[src/rtl/vme_cmd_sequencer.sv]
// VME A24/D16 master sequencer: fetches one command per request, runs a single bus cycle, reports the result.
// Optional DTACK timeout is enabled by defining VME_SEQ_TIMEOUT_EN.
module vme_cmd_sequencer #(
  parameter int unsigned SETUP_CYC   = 2,
  parameter int unsigned TIMEOUT_CYC = 1024,
  parameter int unsigned GAP_CYC     = 4,
  parameter logic [5:0]  AM_CODE     = 6'h39
) (
  input  logic        clk,
  input  logic        rst,
  output logic        vme_cmd_rd,
  input  logic        start,
  input  logic [31:0] vme_cmd_reg,
  input  logic [31:0] vme_dat_reg_in,
  output logic [31:0] vme_dat_reg_out,
  output logic        vme_dat_wr,
  output logic [23:0] vme_addr,
  output logic [5:0]  vme_am,
  output logic        vme_write_b,
  output logic        vme_as_b,
  output logic        vme_ds_b,
  output logic [15:0] vme_data_out,
  output logic        vme_data_oe,
  input  logic [15:0] vme_data_in,
  input  logic        vme_dtack_b,
  output logic        busy
);

  localparam int unsigned CNT_SG  = (SETUP_CYC > GAP_CYC) ? SETUP_CYC : GAP_CYC;
  localparam int unsigned CNT_MAX = (CNT_SG > TIMEOUT_CYC) ? CNT_SG : TIMEOUT_CYC;
  localparam int unsigned CNT_W   = $clog2(CNT_MAX + 1) + 1;
  localparam logic [CNT_W-1:0] CNT_ONE    = CNT_W'(1);
  localparam logic [CNT_W-1:0] SETUP_LAST = CNT_W'(SETUP_CYC - 1);
  localparam logic [CNT_W-1:0] GAP_LAST   = CNT_W'(GAP_CYC - 1);
`ifdef VME_SEQ_TIMEOUT_EN
  localparam logic [CNT_W-1:0] TMO_LAST   = CNT_W'(TIMEOUT_CYC - 1);
`endif

  typedef enum logic [2:0] {
    ST_REQ     = 3'd0,
    ST_WAIT    = 3'd1,
    ST_SETUP   = 3'd2,
    ST_STROBE  = 3'd3,
    ST_RELEASE = 3'd4,
    ST_RESP    = 3'd5,
    ST_GAP     = 3'd6
  } state_t;

  state_t           state_q, state_d;
  logic [CNT_W-1:0] cnt_q, cnt_d;
  logic [23:0]      addr_l_q, addr_l_d;
  logic             wr_l_q, wr_l_d;
  logic [15:0]      wdata_l_q, wdata_l_d;
  logic [15:0]      rdata_q, rdata_d;
  logic             bad_q, bad_d;
  logic             tmo_q, tmo_d;

  logic        cmd_rd_q, cmd_rd_d;
  logic        dat_wr_q, dat_wr_d;
  logic        busy_q, busy_d;
  logic [31:0] dat_out_q, dat_out_d;
  logic [23:0] addr_q, addr_d;
  logic [5:0]  am_q, am_d;
  logic        write_b_q, write_b_d;
  logic        as_b_q, as_b_d;
  logic        ds_b_q, ds_b_d;
  logic [15:0] dout_q, dout_d;
  logic        oe_q, oe_d;

  logic unused_bits_s;
  assign unused_bits_s = ^{vme_cmd_reg[31:26], vme_dat_reg_in[31:16]};

  // State, command latches and registered outputs
  always_ff @(posedge clk) begin
    if (rst) begin
      state_q   <= ST_REQ;
      cnt_q     <= '0;
      addr_l_q  <= 24'd0;
      wr_l_q    <= 1'b0;
      wdata_l_q <= 16'd0;
      rdata_q   <= 16'd0;
      bad_q     <= 1'b0;
      tmo_q     <= 1'b0;
      cmd_rd_q  <= 1'b0;
      dat_wr_q  <= 1'b0;
      busy_q    <= 1'b0;
      dat_out_q <= 32'd0;
      addr_q    <= 24'd0;
      am_q      <= 6'd0;
      write_b_q <= 1'b1;
      as_b_q    <= 1'b1;
      ds_b_q    <= 1'b1;
      dout_q    <= 16'd0;
      oe_q      <= 1'b0;
    end else begin
      state_q   <= state_d;
      cnt_q     <= cnt_d;
      addr_l_q  <= addr_l_d;
      wr_l_q    <= wr_l_d;
      wdata_l_q <= wdata_l_d;
      rdata_q   <= rdata_d;
      bad_q     <= bad_d;
      tmo_q     <= tmo_d;
      cmd_rd_q  <= cmd_rd_d;
      dat_wr_q  <= dat_wr_d;
      busy_q    <= busy_d;
      dat_out_q <= dat_out_d;
      addr_q    <= addr_d;
      am_q      <= am_d;
      write_b_q <= write_b_d;
      as_b_q    <= as_b_d;
      ds_b_q    <= ds_b_d;
      dout_q    <= dout_d;
      oe_q      <= oe_d;
    end
  end

  // Next state, cycle counter and command/result latches
  always_comb begin
    state_d   = state_q;
    cnt_d     = cnt_q;
    addr_l_d  = addr_l_q;
    wr_l_d    = wr_l_q;
    wdata_l_d = wdata_l_q;
    rdata_d   = rdata_q;
    bad_d     = bad_q;
    tmo_d     = tmo_q;
    case (state_q)
      // REQ is left only once its request pulse has actually been driven (covers the cycle after reset)
      ST_REQ: begin
        if (cmd_rd_q) state_d = ST_WAIT;
        else          state_d = ST_REQ;
      end
      ST_WAIT: begin
        if (start) begin
          addr_l_d  = vme_cmd_reg[23:0];
          wr_l_d    = vme_cmd_reg[24];
          wdata_l_d = vme_dat_reg_in[15:0];
          rdata_d   = 16'd0;
          tmo_d     = 1'b0;
          cnt_d     = '0;
          if (vme_cmd_reg[25] ^ vme_cmd_reg[24]) begin
            bad_d   = 1'b0;
            state_d = ST_SETUP;
          end else begin
            bad_d   = 1'b1;
            state_d = ST_RESP;
          end
        end else begin
          state_d = ST_REQ;
        end
      end
      ST_SETUP: begin
        if (cnt_q == SETUP_LAST) begin
          cnt_d   = '0;
          state_d = ST_STROBE;
        end else begin
          cnt_d   = cnt_q + CNT_ONE;
        end
      end
      ST_STROBE: begin
        if (!vme_dtack_b) begin
          if (!wr_l_q) rdata_d = vme_data_in;
          else         rdata_d = rdata_q;
          cnt_d   = '0;
          state_d = ST_RELEASE;
        end else begin
`ifdef VME_SEQ_TIMEOUT_EN
          if (cnt_q == TMO_LAST) begin
            tmo_d   = 1'b1;
            rdata_d = 16'd0;
            state_d = ST_RESP;
          end else begin
            cnt_d   = cnt_q + CNT_ONE;
          end
`else
          state_d = ST_STROBE;
`endif
        end
      end
      ST_RELEASE: begin
        if (vme_dtack_b) begin
          state_d = ST_RESP;
        end else begin
`ifdef VME_SEQ_TIMEOUT_EN
          if (cnt_q == TMO_LAST) begin
            tmo_d   = 1'b1;
            state_d = ST_RESP;
          end else begin
            cnt_d   = cnt_q + CNT_ONE;
          end
`else
          state_d = ST_RELEASE;
`endif
        end
      end
      ST_RESP: begin
        cnt_d = '0;
        if (GAP_CYC == 0) state_d = ST_REQ;
        else              state_d = ST_GAP;
      end
      ST_GAP: begin
        if (cnt_q == GAP_LAST) state_d = ST_REQ;
        else                   cnt_d   = cnt_q + CNT_ONE;
      end
      default: state_d = ST_REQ;
    endcase
  end

  // Outputs are decoded from the next state so the registered copies line up with the state
  always_comb begin
    cmd_rd_d  = (state_d == ST_REQ);
    busy_d    = (state_d != ST_REQ) && (state_d != ST_WAIT);
    dat_wr_d  = 1'b0;
    dat_out_d = dat_out_q;
    addr_d    = 24'd0;
    am_d      = 6'd0;
    write_b_d = 1'b1;
    as_b_d    = 1'b1;
    ds_b_d    = 1'b1;
    dout_d    = 16'd0;
    oe_d      = 1'b0;
    case (state_d)
      ST_SETUP, ST_STROBE, ST_RELEASE: begin
        addr_d    = addr_l_d;
        am_d      = AM_CODE;
        write_b_d = ~wr_l_d;
        if (wr_l_d) begin
          dout_d = wdata_l_d;
          oe_d   = 1'b1;
        end else begin
          dout_d = 16'd0;
          oe_d   = 1'b0;
        end
        if (state_d == ST_STROBE) begin
          as_b_d = 1'b0;
          ds_b_d = 1'b0;
        end else begin
          as_b_d = 1'b1;
          ds_b_d = 1'b1;
        end
      end
      ST_RESP: begin
        dat_wr_d  = 1'b1;
        dat_out_d = {tmo_d, bad_d, 14'd0, rdata_d};
      end
      default: dat_wr_d = 1'b0;
    endcase
  end

  assign vme_cmd_rd      = cmd_rd_q;
  assign vme_dat_wr      = dat_wr_q;
  assign busy            = busy_q;
  assign vme_dat_reg_out = dat_out_q;
  assign vme_addr        = addr_q;
  assign vme_am          = am_q;
  assign vme_write_b     = write_b_q;
  assign vme_as_b        = as_b_q;
  assign vme_ds_b        = ds_b_q;
  assign vme_data_out    = dout_q;
  assign vme_data_oe     = oe_q;

endmodule
[config.mk]
export PLATFORM = asap7
export DESIGN_NAME = vme_cmd_sequencer
export DESIGN_NICKNAME = d
export VERILOG_FILES = /design/src/rtl/vme_cmd_sequencer.sv
export SDC_FILE = /design/constraint.sdc
export NUM_CORES = 1
export LEC_CHECK = 0
export ABC_AREA = 1
export ABC_CLOCK_PERIOD_IN_PS = 290
export BUFFER_PORTS_ARGS = -buffer_cell BUFx2_ASAP7_75t_R
export CORE_MARGIN = 2
export CORE_UTILIZATION = 30
export CORNER = TC
export DETAILED_ROUTE_END_ITERATION = 8
export PLACE_DENSITY = 0.53
export SETUP_SLACK_MARGIN = 40.0
export SLEW_MARGIN = 10
export SYNTH_ARGS = -nofsm -noshare
export SYNTH_HDL_FRONTEND = slang
export SYNTH_SLANG_ARGS = --single-unit
[constraint.sdc]
# times in ps, capacitances in fF
create_clock -name clk -period 290 [get_ports clk]
set_input_delay 14.5 -clock clk [delete_from_list [all_inputs] [get_ports clk]]
set_output_delay 14.5 -clock clk [all_outputs]
set_load 10 [all_outputs]
# Word-level counts from Yosys, hierarchy flattened
# Cells that the tools add are included.
# op_classes
add_sub_neg	1
n_eq_ne	16
mux	32
bitwise_logic	3
n_reduce_logical	9
# op_table
operator	n
$mux 16	5
$pmux 12 s5	1
$mux 12	4
$mux 24	2
$pmux 16 s2	1
$pmux 3 s7	1
$eq 3x3->1 const B	5
$mux 3	5
$add 12x1->12 const B	1
$eq 12x1->1 const B	1
$eq 12x2->1 const B	1
$eq 3x2->1 const B	4
$mux 1	12
$logic_not 3->1	2
$mux 6	1
$ne 2x2->1 const B	3
$reduce_or 3->1	2
$reduce_bool 5->1	1
$reduce_and 4->1	1
$eq 3x1->1 const B	1
$ne 3x1->1 const B	1
$reduce_bool 3->1	1
$not 1->1	2
$reduce_or 2->1	1
other kinds (2)	2
# totals
ff_bits	144
inputBits	84

# Depth between registers and ports, before layout
# Gate-level depths: netlist (run 1).
# logic_depth
depth_word	8
ltp_mapped	12

# Least setup slack after synthesis (run 1)
# Ideal clock, no wire load.
# synth_timing
kind	register -> register
startpoint	reg state_q[0]
endpoint	reg addr_q[4], in the netlist vme_addr[4]
setup_ps	21.4
arrival_ps	276.0
t_required_ps	268.6
setup_slack_ps	-7.5
stages_incl_launch_ff	11
path_buffers	2
synth_period_minus_slack_ps	297.5
cell_sequence	DFFHQNx1 -> INVx3 -> NAND3x2 -> NOR2x2 -> AOI21x1 -> NAND3x1 -> NOR2x1 -> AOI21x1 -> BUFx6f -> BUFx12f -> NOR3x2
# synth_between
elab_chain_cells	6
word_cells_on_any_way	17
cone_classes	9 x eq/ne; 4 x mux; 1 x bitwise; 3 x reduce/logical
# synth_rtl
item	line_no	source
start, declared	49	state_t state_q, state_d;
start signal, assigned	96	state_q <= state_d;
$eq 3x3->1, or another cell as far along	128	case (state_q)
$pmux 3 s7	128	
$eq 3x2->1 / $eq 3x3->1 (equally long branches)	223	case (state_d)
$reduce_or 3->1	223	
$not 1->1 (no line)	n/a	
$reduce_or 2->1 (no line)	n/a	
end signal, assigned	108	addr_q <= addr_d;
end, declared	62	logic [23:0] addr_q, addr_d;
# Several ways; a longest one is shown, not always the timed one.
# A chain may end at the register's enable or synchronous reset.

# Worst setup path after layout (run 1)
# layout_timing
startpoint	reg state_q[0]
endpoint	reg dat_out_q[7], in the netlist vme_dat_reg_out[7]
# layout_between
elab_chain_cells	3
word_cells_on_any_way	12
cone_classes	7 x eq/ne; 4 x mux; 1 x reduce/logical
# layout_rtl
item	line_no	source
$eq 3x3->1, or another cell as far along	128	
$pmux 3 s7	128	
$eq 3x3->1	223	
end signal, assigned	107	dat_out_q <= dat_out_d;
end, declared	61	logic [31:0] dat_out_q, dat_out_d;
# Several ways; a longest one is shown, not always the timed one.

==> results of run 1 <==
==> state kept, by name, indices dropped and copies added, names as in the netlist <==
register / count
vme_am: 1
cnt_q: 12
vme_write_b: 1
vme_cmd_rd: 1
rdata_q: 16
addr_l_q: 24
vme_dat_reg_out: 18
wr_l_q: 1
vme_data_out: 16
vme_data_oe: 1
wdata_l_q: 16
vme_dat_wr: 1
busy: 1
bad_q: 1
state_q: 3
vme_addr: 24
tmo_q: 1
vme_ds_b: 1
==> area by class of cell <==
cell class / count / area (um2)
clock buffers: 22 / 4.40
clock inverters: 10 / 0.948
fillers: 1443 / 170
inverters: 106 / 4.88
multi-input cells: 387 / 46.2
flip-flops and latches: 139 / 40.5
well taps: 128 / 3.73
tie cells: 16 / 0.700
repair buffers: 353 / 32.4
==> cell usage after synthesis <==
library cell / instances / area, um2
AOI22x1: 3 / 0.437
DFFHQNx1: 139 / 40.5
NOR3x2: 19 / 5.54
BUFx12f: 4 / 1.05
INVx5: 1 / 0.102
AO21x1: 51 / 4.46
XOR2x2: 8 / 1.28
BUFx3: 3 / 0.262
BUFx2: 43 / 3.13
OR3x2: 1 / 0.102
NAND3x1: 5 / 0.802
AOI211x1: 1 / 0.175
INVx2: 2 / 0.117
AND3x1: 5 / 0.437
OA21x2: 28 / 2.86
OR2x2: 1 / 0.0875
INVx1: 101 / 4.42
NAND3x2: 1 / 0.292
INVx3: 2 / 0.146
NOR3x1: 23 / 3.69
BUFx6f: 6 / 0.875
OR3x1: 6 / 0.525
AOI21x1: 21 / 2.45
NOR2x2: 4 / 0.583
AND2x2: 34 / 2.97
AND4x1: 2 / 0.204
NOR2x1: 102 / 8.92
TIELOx1: 1 / 0.0437
NAND2x2: 5 / 0.729
NAND2x1: 48 / 4.20
OAI21x1: 19 / 2.22
==> stage by stage <==
step	cell area (um2)	utilization	setup slack (ps)	hold slack, ps	total power, W
floorplan	94.6	-	-7.07	39.9	0.00115
global placement	108	0.355	-3.21	57.4	0.00122
detailed placement	108	0.355	-6.04	57.4	0.00122
CTS	127	0.417	2.65	0.864	0.00190
global route	134	0.440	-15.0	0.139	0.00207
finish	134	0.440	-3.51	5.16	0.00201
==> worst max-delay path by stage <==
stage	from	to	cells past startpoint	slack, ps
global placement	state_q[2]	vme_addr[23]	12	-3
CTS	cnt_q[11]	vme_addr[10]	10	3
finish	state_q[0]	vme_dat_reg_out[7]	11	-4
floorplan	state_q[0]	vme_addr[4]	10	-7
global route	state_q[0]	vme_dat_reg_out[7]	11	-15
detailed placement	state_q[2]	vme_addr[3]	12	-6
==> where the power goes <==
| group | switching, W | internal [W] |
|---|---|---|
| clock network | 0.000248 | 0.000332 |
| registers | 0.0000174 | 0.000650 |
| logic | 0.000427 | 0.000335 |
==> cell families after synthesis <==
| group | synth area share |
|---|---|
| other cells | 0.000467 |
| flops | 0.433 |
| buf+inv | 0.108 |
| simple gates | 0.311 |
| compound gates | 0.135 |
| xor+xnor | 0.0137 |
==> what timing repair did <==
action | CTS | global route
gates cloned | 4 | 10
resized for setup | 59 | 67
hold buffers | 112 | 4
setup buffers | 16 | 25
endpoints found under the hold margin | 127 | 4
pin swaps | 21 | 35
endpoints found under the setup margin | 133 | 137
==> worst max-delay path, stage by stage (launching register included) <==
cell and delay, ps:
DFFHQNx1 61, BUFx3 28, AND2x2 23, OAI21x1 11, NAND2x1 15, NOR2x1 16
NAND2x2 17, BUFx6f 19, NAND2x2 19, BUFx6f 29, AO21x1 24, NOR2x1 12
==> metal layers <==
layer  up-vias  global-route usage
M7           -                   0
M6           0                   0
M5           0              0.0207
M4          86              0.0218
M3         259              0.0989
M2        3373               0.120
M1        2731                   -
==> flow_summary.ini, run 1 <==
[status]
status = complete, but fails checks
failed_checks = setup timing

[cells_and_area]
diodes = 0
drive_gt1_frac = 0.518
instances_no_fill = 1161
layout_commonest_cell = BUFx2
final_cell_mix = BUFx2 (246), DFFHQNx1 (139), INVx1 (100)
nets = 1104
area_growth_pct = 42.9

[placement]
dp_hpwl_mm = 1.41
placed_cells_incl_taps = 958
place_congestion = 0.526
port_buffers = 130

[logic_synthesis]
yosys.cell_types.count = 31
syn_area_um2 = 93.6
ys.warnings.count = 1
yosysSeqAreaShare = 0.433
syn_area_per_cell_um2 = 0.136
yosys_register_bits = 139
syn_inst = 689

[cts]
worstSkewPairLatency_ps = 84
cts_tree = built
clk_pin_slew_ps = 16
clk_path_buf_depth = 2
cts_sinks = 139
cts-buffers-inserted = 17
ctsHtreeMaxLevel = 4
root_buffer = BUFx4

[power]
p_per_area_mw_per_mm2 = 15000
peakVddDrop_mv = 4.31
p_leak_nw = 144

[setup_path]
rr_startpoint = state_q[0]
cp_max_fo = 8
required_ps = 360
arrival_ps = 364
critical_path_class = flip-flop to flip-flop
start_kind = flip-flop
ff2ff_setup_slack_ps = -4
setup.worst_path.end_class = flip-flop
r2r_cells = 11
r2r_end = vme_dat_reg_out[7]

[detailed_routing]
m4WireLength_um = 137
ant_nets = 0
m3_length_um = 982
top_layer = M5
drcViolationCount = 0
wl_per_cell_um = 1.85
drt_iter0_drc = 86
route.vias.total = 6449
wirelength_mm = 2.15
routed_via_density = 5.55
dr.pass1.iters = 4
wl_m2_um = 926

[sta]
fin_ws_ps = -3.51
relSlewSlack = 0.463
skew_ps = 5.38
drv_slew = 0
min_period_ps = 294
hold_viol_final = 0
setup_viol = 14
tns_ps = -21.2
post-route-period-util = 1.01
fmax_mhz = 3410
tightestPinTransition_ps = 172
rsz0062_at_grt = true

[run]
drv_cap = 0

[global_routing]
grt_max_degree = 58
grt_pass1_vias = 6168
grt_util_all_layers = 0.0533
grt_pass1_wl_mm = 3.23
overflow = 0

[floorplan]
pin_count = 169
initial_utilization = 0.308
die-area_um2 = 469
die_x_um = 21.7
num_rows = 64
core_region_area_um2 = 304
die_h_um = 21.7

[min_path]
hp-start = vme_dat_reg_in[12]
hp-class = input port to flip-flop
holdPathStages = 6
min_to = wdata_l_q[12]
No activity file was read; power rests on OpenSTA's default activity.
==> run 2: changes to the inputs <==
--- a/config.mk
+++ b/config.mk
@@ -8,6 +8,7 @@
 export ABC_AREA = 1
 export ABC_CLOCK_PERIOD_IN_PS = 290
 export BUFFER_PORTS_ARGS = -buffer_cell BUFx2_ASAP7_75t_R
+export CORE_ASPECT_RATIO = 0.6
 export CORE_MARGIN = 2
 export CORE_UTILIZATION = 30
 export CORNER = TC
==> flow_summary.ini, run 2 (synthesis gave the netlist of run 1 again) <==
[cts]
cts-buffers-inserted = 17
cts_tree = built
ctsHtreeMaxLevel = 4
clk_pin_slew_ps = 12
worstSkewPairLatency_ps = 80
clk_path_buf_depth = 2
cts_sinks = 139
root_buffer = BUFx8

[floorplan]
core_region_area_um2 = 307
initial_utilization = 0.305
pin_count = 169
die_h_um = 17.7
num_rows = 50
die_x_um = 26.8
die-area_um2 = 474

[setup_path]
setup.worst_path.end_class = flip-flop
cp_max_fo = 7
required_ps = 355
crit_start = state_q[0]
rr_startpoint = state_q[0]
critical_path_class = flip-flop to flip-flop
arrival_ps = 362
start_kind = flip-flop

[placement]
placed_cells_incl_taps = 937
placed_cell_area_um2 = 108
port_buffers = 130
dp_hpwl_mm = 1.47
place_congestion = 0.547

[cells_and_area]
final_cell_mix = BUFx2 (228), DFFHQNx1 (138), INVx1 (100)
area_growth_pct = 37.1
drive_gt1_frac = 0.481
num-fill-cells = 1483
diodes = 0
postLayoutCellArea_um2 = 128
nets = 1057
instances_no_fill = 1083
layout_commonest_cell = BUFx2

[sta]
min_period_ps = 296
drv_slew = 0
relSlewSlack = 0.635
tns_ps = -121
hold_viol_final = 0
fin_ws_ps = -6.38
setup_viol = 41
skew_ps = 7.65
rsz0062_at_grt = true
post-route-period-util = 1.02
tightestPinTransition_ps = 117
fmax_mhz = 3370

[power]
peakVddDrop_mv = 5.80
p_leak_nw = 133
p_per_area_mw_per_mm2 = 16800

[status]
status = complete, but fails checks
failed_checks = setup timing

[global_routing]
overflow = 0
grt_pass1_wl_mm = 3.22
grt_max_degree = 36
grt_pass1_vias = 6067
grt_util_all_layers = 0.0533

[run]
drv_cap = 0

[detailed_routing]
route.vias.total = 6215
drt_iter0_drc = 76
dr.pass1.iters = 3
drcViolationCount = 0
wirelength_mm = 2.05
ant_nets = 0
wl_per_cell_um = 1.89
routed_via_density = 5.74

[min_path]
hp-class = input port to flip-flop
hp-start = vme_dat_reg_in[11]
## run 2: cell count changes in the layout (fill, tap and decap cells not counted), sizes merged
cell / previous run / this run
BUF: 375 / 333
INV: 116 / 108
## run 2: through the flow
stage	hold slack, ps	setup slack [ps]	utilization	total power, W
floorplan	39.9	-7.07	-	0.00115
finish	2.91	-6.38	0.418	0.00216
CTS	0.326	-1.30	0.412	0.00214
global placement	59.7	-10.4	0.351	0.00123
global route	3.87	-20.2	0.418	0.00222
detailed placement	58.6	-16.4	0.351	0.00122
## run 2: path summary, 6_finish.rpt
kind / to / slack, ps / depth (start not counted)
max: vme_addr[14] / -6 / 10
min: wdata_l_q[11] / 3 / 5
max reg2reg: vme_addr[14] / -6 / 10
min reg2reg: vme_dat_reg_out[31] / 60 / 1
## run 2: critical path: stages, from the launching register on
cell	delay, ps
DFFHQNx1	64
INVx3	22
NAND3x2	17
NOR3x1	23
NOR2x1	23
NAND2x2	19
NOR2x1	18
AOI21x1	27
BUFx6f	30
BUFx12f	24
NOR3x2	11
## run 2: layout make-up
type                       instances  area (um2)  area share
clock buffer                      27        7.52      0.0586
clock inverter                     2       0.146     0.00114
inverter                         106        4.83      0.0376
multi-input combinational        387        45.2       0.352
sequential                       139        40.5       0.316
tap                              100        2.92      0.0227
tie                               16       0.700     0.00545
timing repair buffer             306        26.5       0.207
## run 2: what timing repair did
action	in CTS	in global routing
resized for setup	48	25
setup buffers	12	4
cloned	3	1
hold buffers	97	0
hold endpoints to repair	117	0
pin swaps	34	19
setup endpoints to repair	127	130
## run 2: metal layers
| layer | global-route usage | routed length, um |
|---|---|---|
| M7 | 0 | 0 |
| M6 | 0 | 0 |
| M5 | 0.0190 | 87 |
| M4 | 0.0256 | 145 |
| M3 | 0.0908 | 858 |
| M2 | 0.127 | 958 |
## run 2: where the power goes
group / switching [W] / total, W / internal (W)
clock network: 0.000255 / 0.000803 / 0.000548
registers: 0.0000178 / 0.000672 / 0.000654
logic: 0.000409 / 0.000684 / 0.000275
==> run 3: changes to the inputs <==
--- a/config.mk
+++ b/config.mk
@@ -8,12 +8,15 @@
 export ABC_AREA = 1
 export ABC_CLOCK_PERIOD_IN_PS = 290
 export BUFFER_PORTS_ARGS = -buffer_cell BUFx2_ASAP7_75t_R
+export CELL_PAD_IN_SITES_DETAIL_PLACEMENT = 0
+export CELL_PAD_IN_SITES_GLOBAL_PLACEMENT = 1
 export CORE_ASPECT_RATIO = 0.6
 export CORE_MARGIN = 2
 export CORE_UTILIZATION = 30
 export CORNER = TC
 export DETAILED_ROUTE_END_ITERATION = 8
-export PLACE_DENSITY = 0.53
+export HOLD_SLACK_MARGIN = 10.0
+export PLACE_DENSITY = 0.63
 export SETUP_SLACK_MARGIN = 40.0
 export SLEW_MARGIN = 10
 export SYNTH_ARGS = -nofsm -noshare
==> flow_summary.ini, run 3 (synthesis gave the netlist of run 1 again) <==
[status]
status = complete, but fails checks
failed_checks = setup timing

[cells_and_area]
diodes = 0
drive_gt1_frac = 0.538
nets = 1100
layout_commonest_cell = BUFx2
num-fill-cells = 1462
area_growth_pct = 45.1
final_cell_mix = BUFx2 (253), DFFHQNx1 (139), INVx1 (99)

[setup_path]
setup.worst_path.end_class = flip-flop
crit_family = simple AND/OR/NAND/NOR gates
cp_slowest_cell = DFFHQNx1
critical_path_class = flip-flop to flip-flop
start_kind = flip-flop
cp_slowest_stage_delay_ps = 64
required_ps = 353
rr_startpoint = state_q[0]
path_buf_inv = 3
cp_max_fo = 6
worstPathCellList = BUFx3, AND2x2, OAI21x1, NAND2x1, NOR2x1, NAND2x2, BUFx6f, NAND2x2, BUFx3, AO21x1, NOR2x1
arrival_ps = 360
crit_start = state_q[0]

[placement]
dp_slack_ps = -21.3
dp_hpwl_mm = 1.46
place_congestion = 0.527
port_buffers = 130

[sta]
min_period_ps = 297
drv_slew = 0
rsz0062_at_grt = true
skew_ps = 5.94
fin_ws_ps = -6.74
hold_ws_ps = 13.2
tightestPinTransition_ps = 124
tns_ps = -83.0
relSlewSlack = 0.613
setup_viol = 34
post-route-period-util = 1.02
hold_viol_final = 0
fmax_mhz = 3370

[cts]
ctsHtreeMaxLevel = 4
cts_sinks = 139
cts-buffers-inserted = 17
clk_pin_slew_ps = 13
root_buffer = BUFx8
clk_path_buf_depth = 2
cts_tree = built
worstSkewPairLatency_ps = 80

[floorplan]
core_region_area_um2 = 307
die_h_um = 17.7
die-area_um2 = 474
initial_utilization = 0.305
pin_count = 169
num_rows = 50
die_x_um = 26.8

[power]
p_per_area_mw_per_mm2 = 16700
power_switching_w = 0.000719
p_leak_nw = 147
p_seq_frac = 0.296
internal-power_w = 0.00155
comb_power_share = 0.318
swShare = 0.317
peakVddDrop_mv = 5.57
power.share.clock = 0.387

[detailed_routing]
m3_length_um = 934
route.vias.total = 6546
wl_m2_um = 957
m4WireLength_um = 188
top_layer = M5
routed_via_density = 5.80
wl_per_cell_um = 1.92
wirelength_mm = 2.17
drt_iter0_drc = 82
ant_nets = 0
drcViolationCount = 0
dr.pass1.iters = 2

[global_routing]
grt_max_degree = 36
grt_util_all_layers = 0.0540
overflow = 0
grt_pass1_vias = 5978
grt_pass1_wl_mm = 3.25

[min_path]
hp-start = vme_dat_reg_in[2]
hp-class = input port to flip-flop

[run]
drv_cap = 0
## run 3: worst paths after layout
path / to / cells after the start / slack (ps)
setup / recovery: vme_dat_reg_out[6] / 11 / -7
hold reg to reg: vme_dat_reg_out[31] / 1 / 58
setup reg to reg: vme_dat_reg_out[6] / 11 / -7
hold / removal: wdata_l_q[2] / 6 / 13
## run 3: routing by layer
layer  vias up  track usage
M4          98       0.0269
M2        3420        0.131
M7           -            0
M6           0            0
M5           0       0.0193
M3         301       0.0895
M1        2727            -
## run 3: repair_timing
item | 4_1_cts | 5_1_grt
setup buffers | 8 | 19
hold buffers | 123 | 0
endpoints found under the setup margin | 127 | 136
gates cloned | 5 | 9
hold endpoints to repair | 121 | 0
resized for setup | 41 | 100
pin swaps | 19 | 41
## run 3: final cells by class
class	count	area (um2)	share of cell area
tie cells	16	0.700	0.00515
well taps	100	2.92	0.0215
flip-flops and latches	139	40.5	0.298
multi-input cells	388	46.7	0.343
inverters	106	4.91	0.0362
clock buffers	25	7.89	0.0580
clock inverters	7	0.846	0.00622
repair buffers	348	31.4	0.231
## run 3: power by group through the flow
stage	clock, W	combinational [W]	sequential [W]
final	0.000876	0.000720	0.000670
after global routing	0.000907	0.000751	0.000672
after CTS	0.000886	0.000620	0.000671
after detailed placement	0	0.000531	0.000687
after global placement	0	0.000532	0.000688
after floorplan	0	0.000464	0.000685
## run 3: per-stage QoR
step | power [W] | utilization | area (um2) | std cells
floorplan | 0.00115 | - | 94.6 | 704
global placement | 0.00122 | 0.349 | 107 | 933
detailed placement | 0.00122 | 0.349 | 107 | 933
CTS | 0.00218 | 0.417 | 128 | 1101
global route | 0.00233 | 0.443 | 136 | 1129
finish | 0.00227 | 0.443 | 136 | 1129
## run 3: worst min-delay path, stage by stage
cell and delay (ps):
BUFx2 16, BUFx2 17, BUFx2 19, NOR2x2 9
AO21x1 18, NOR2x1 10
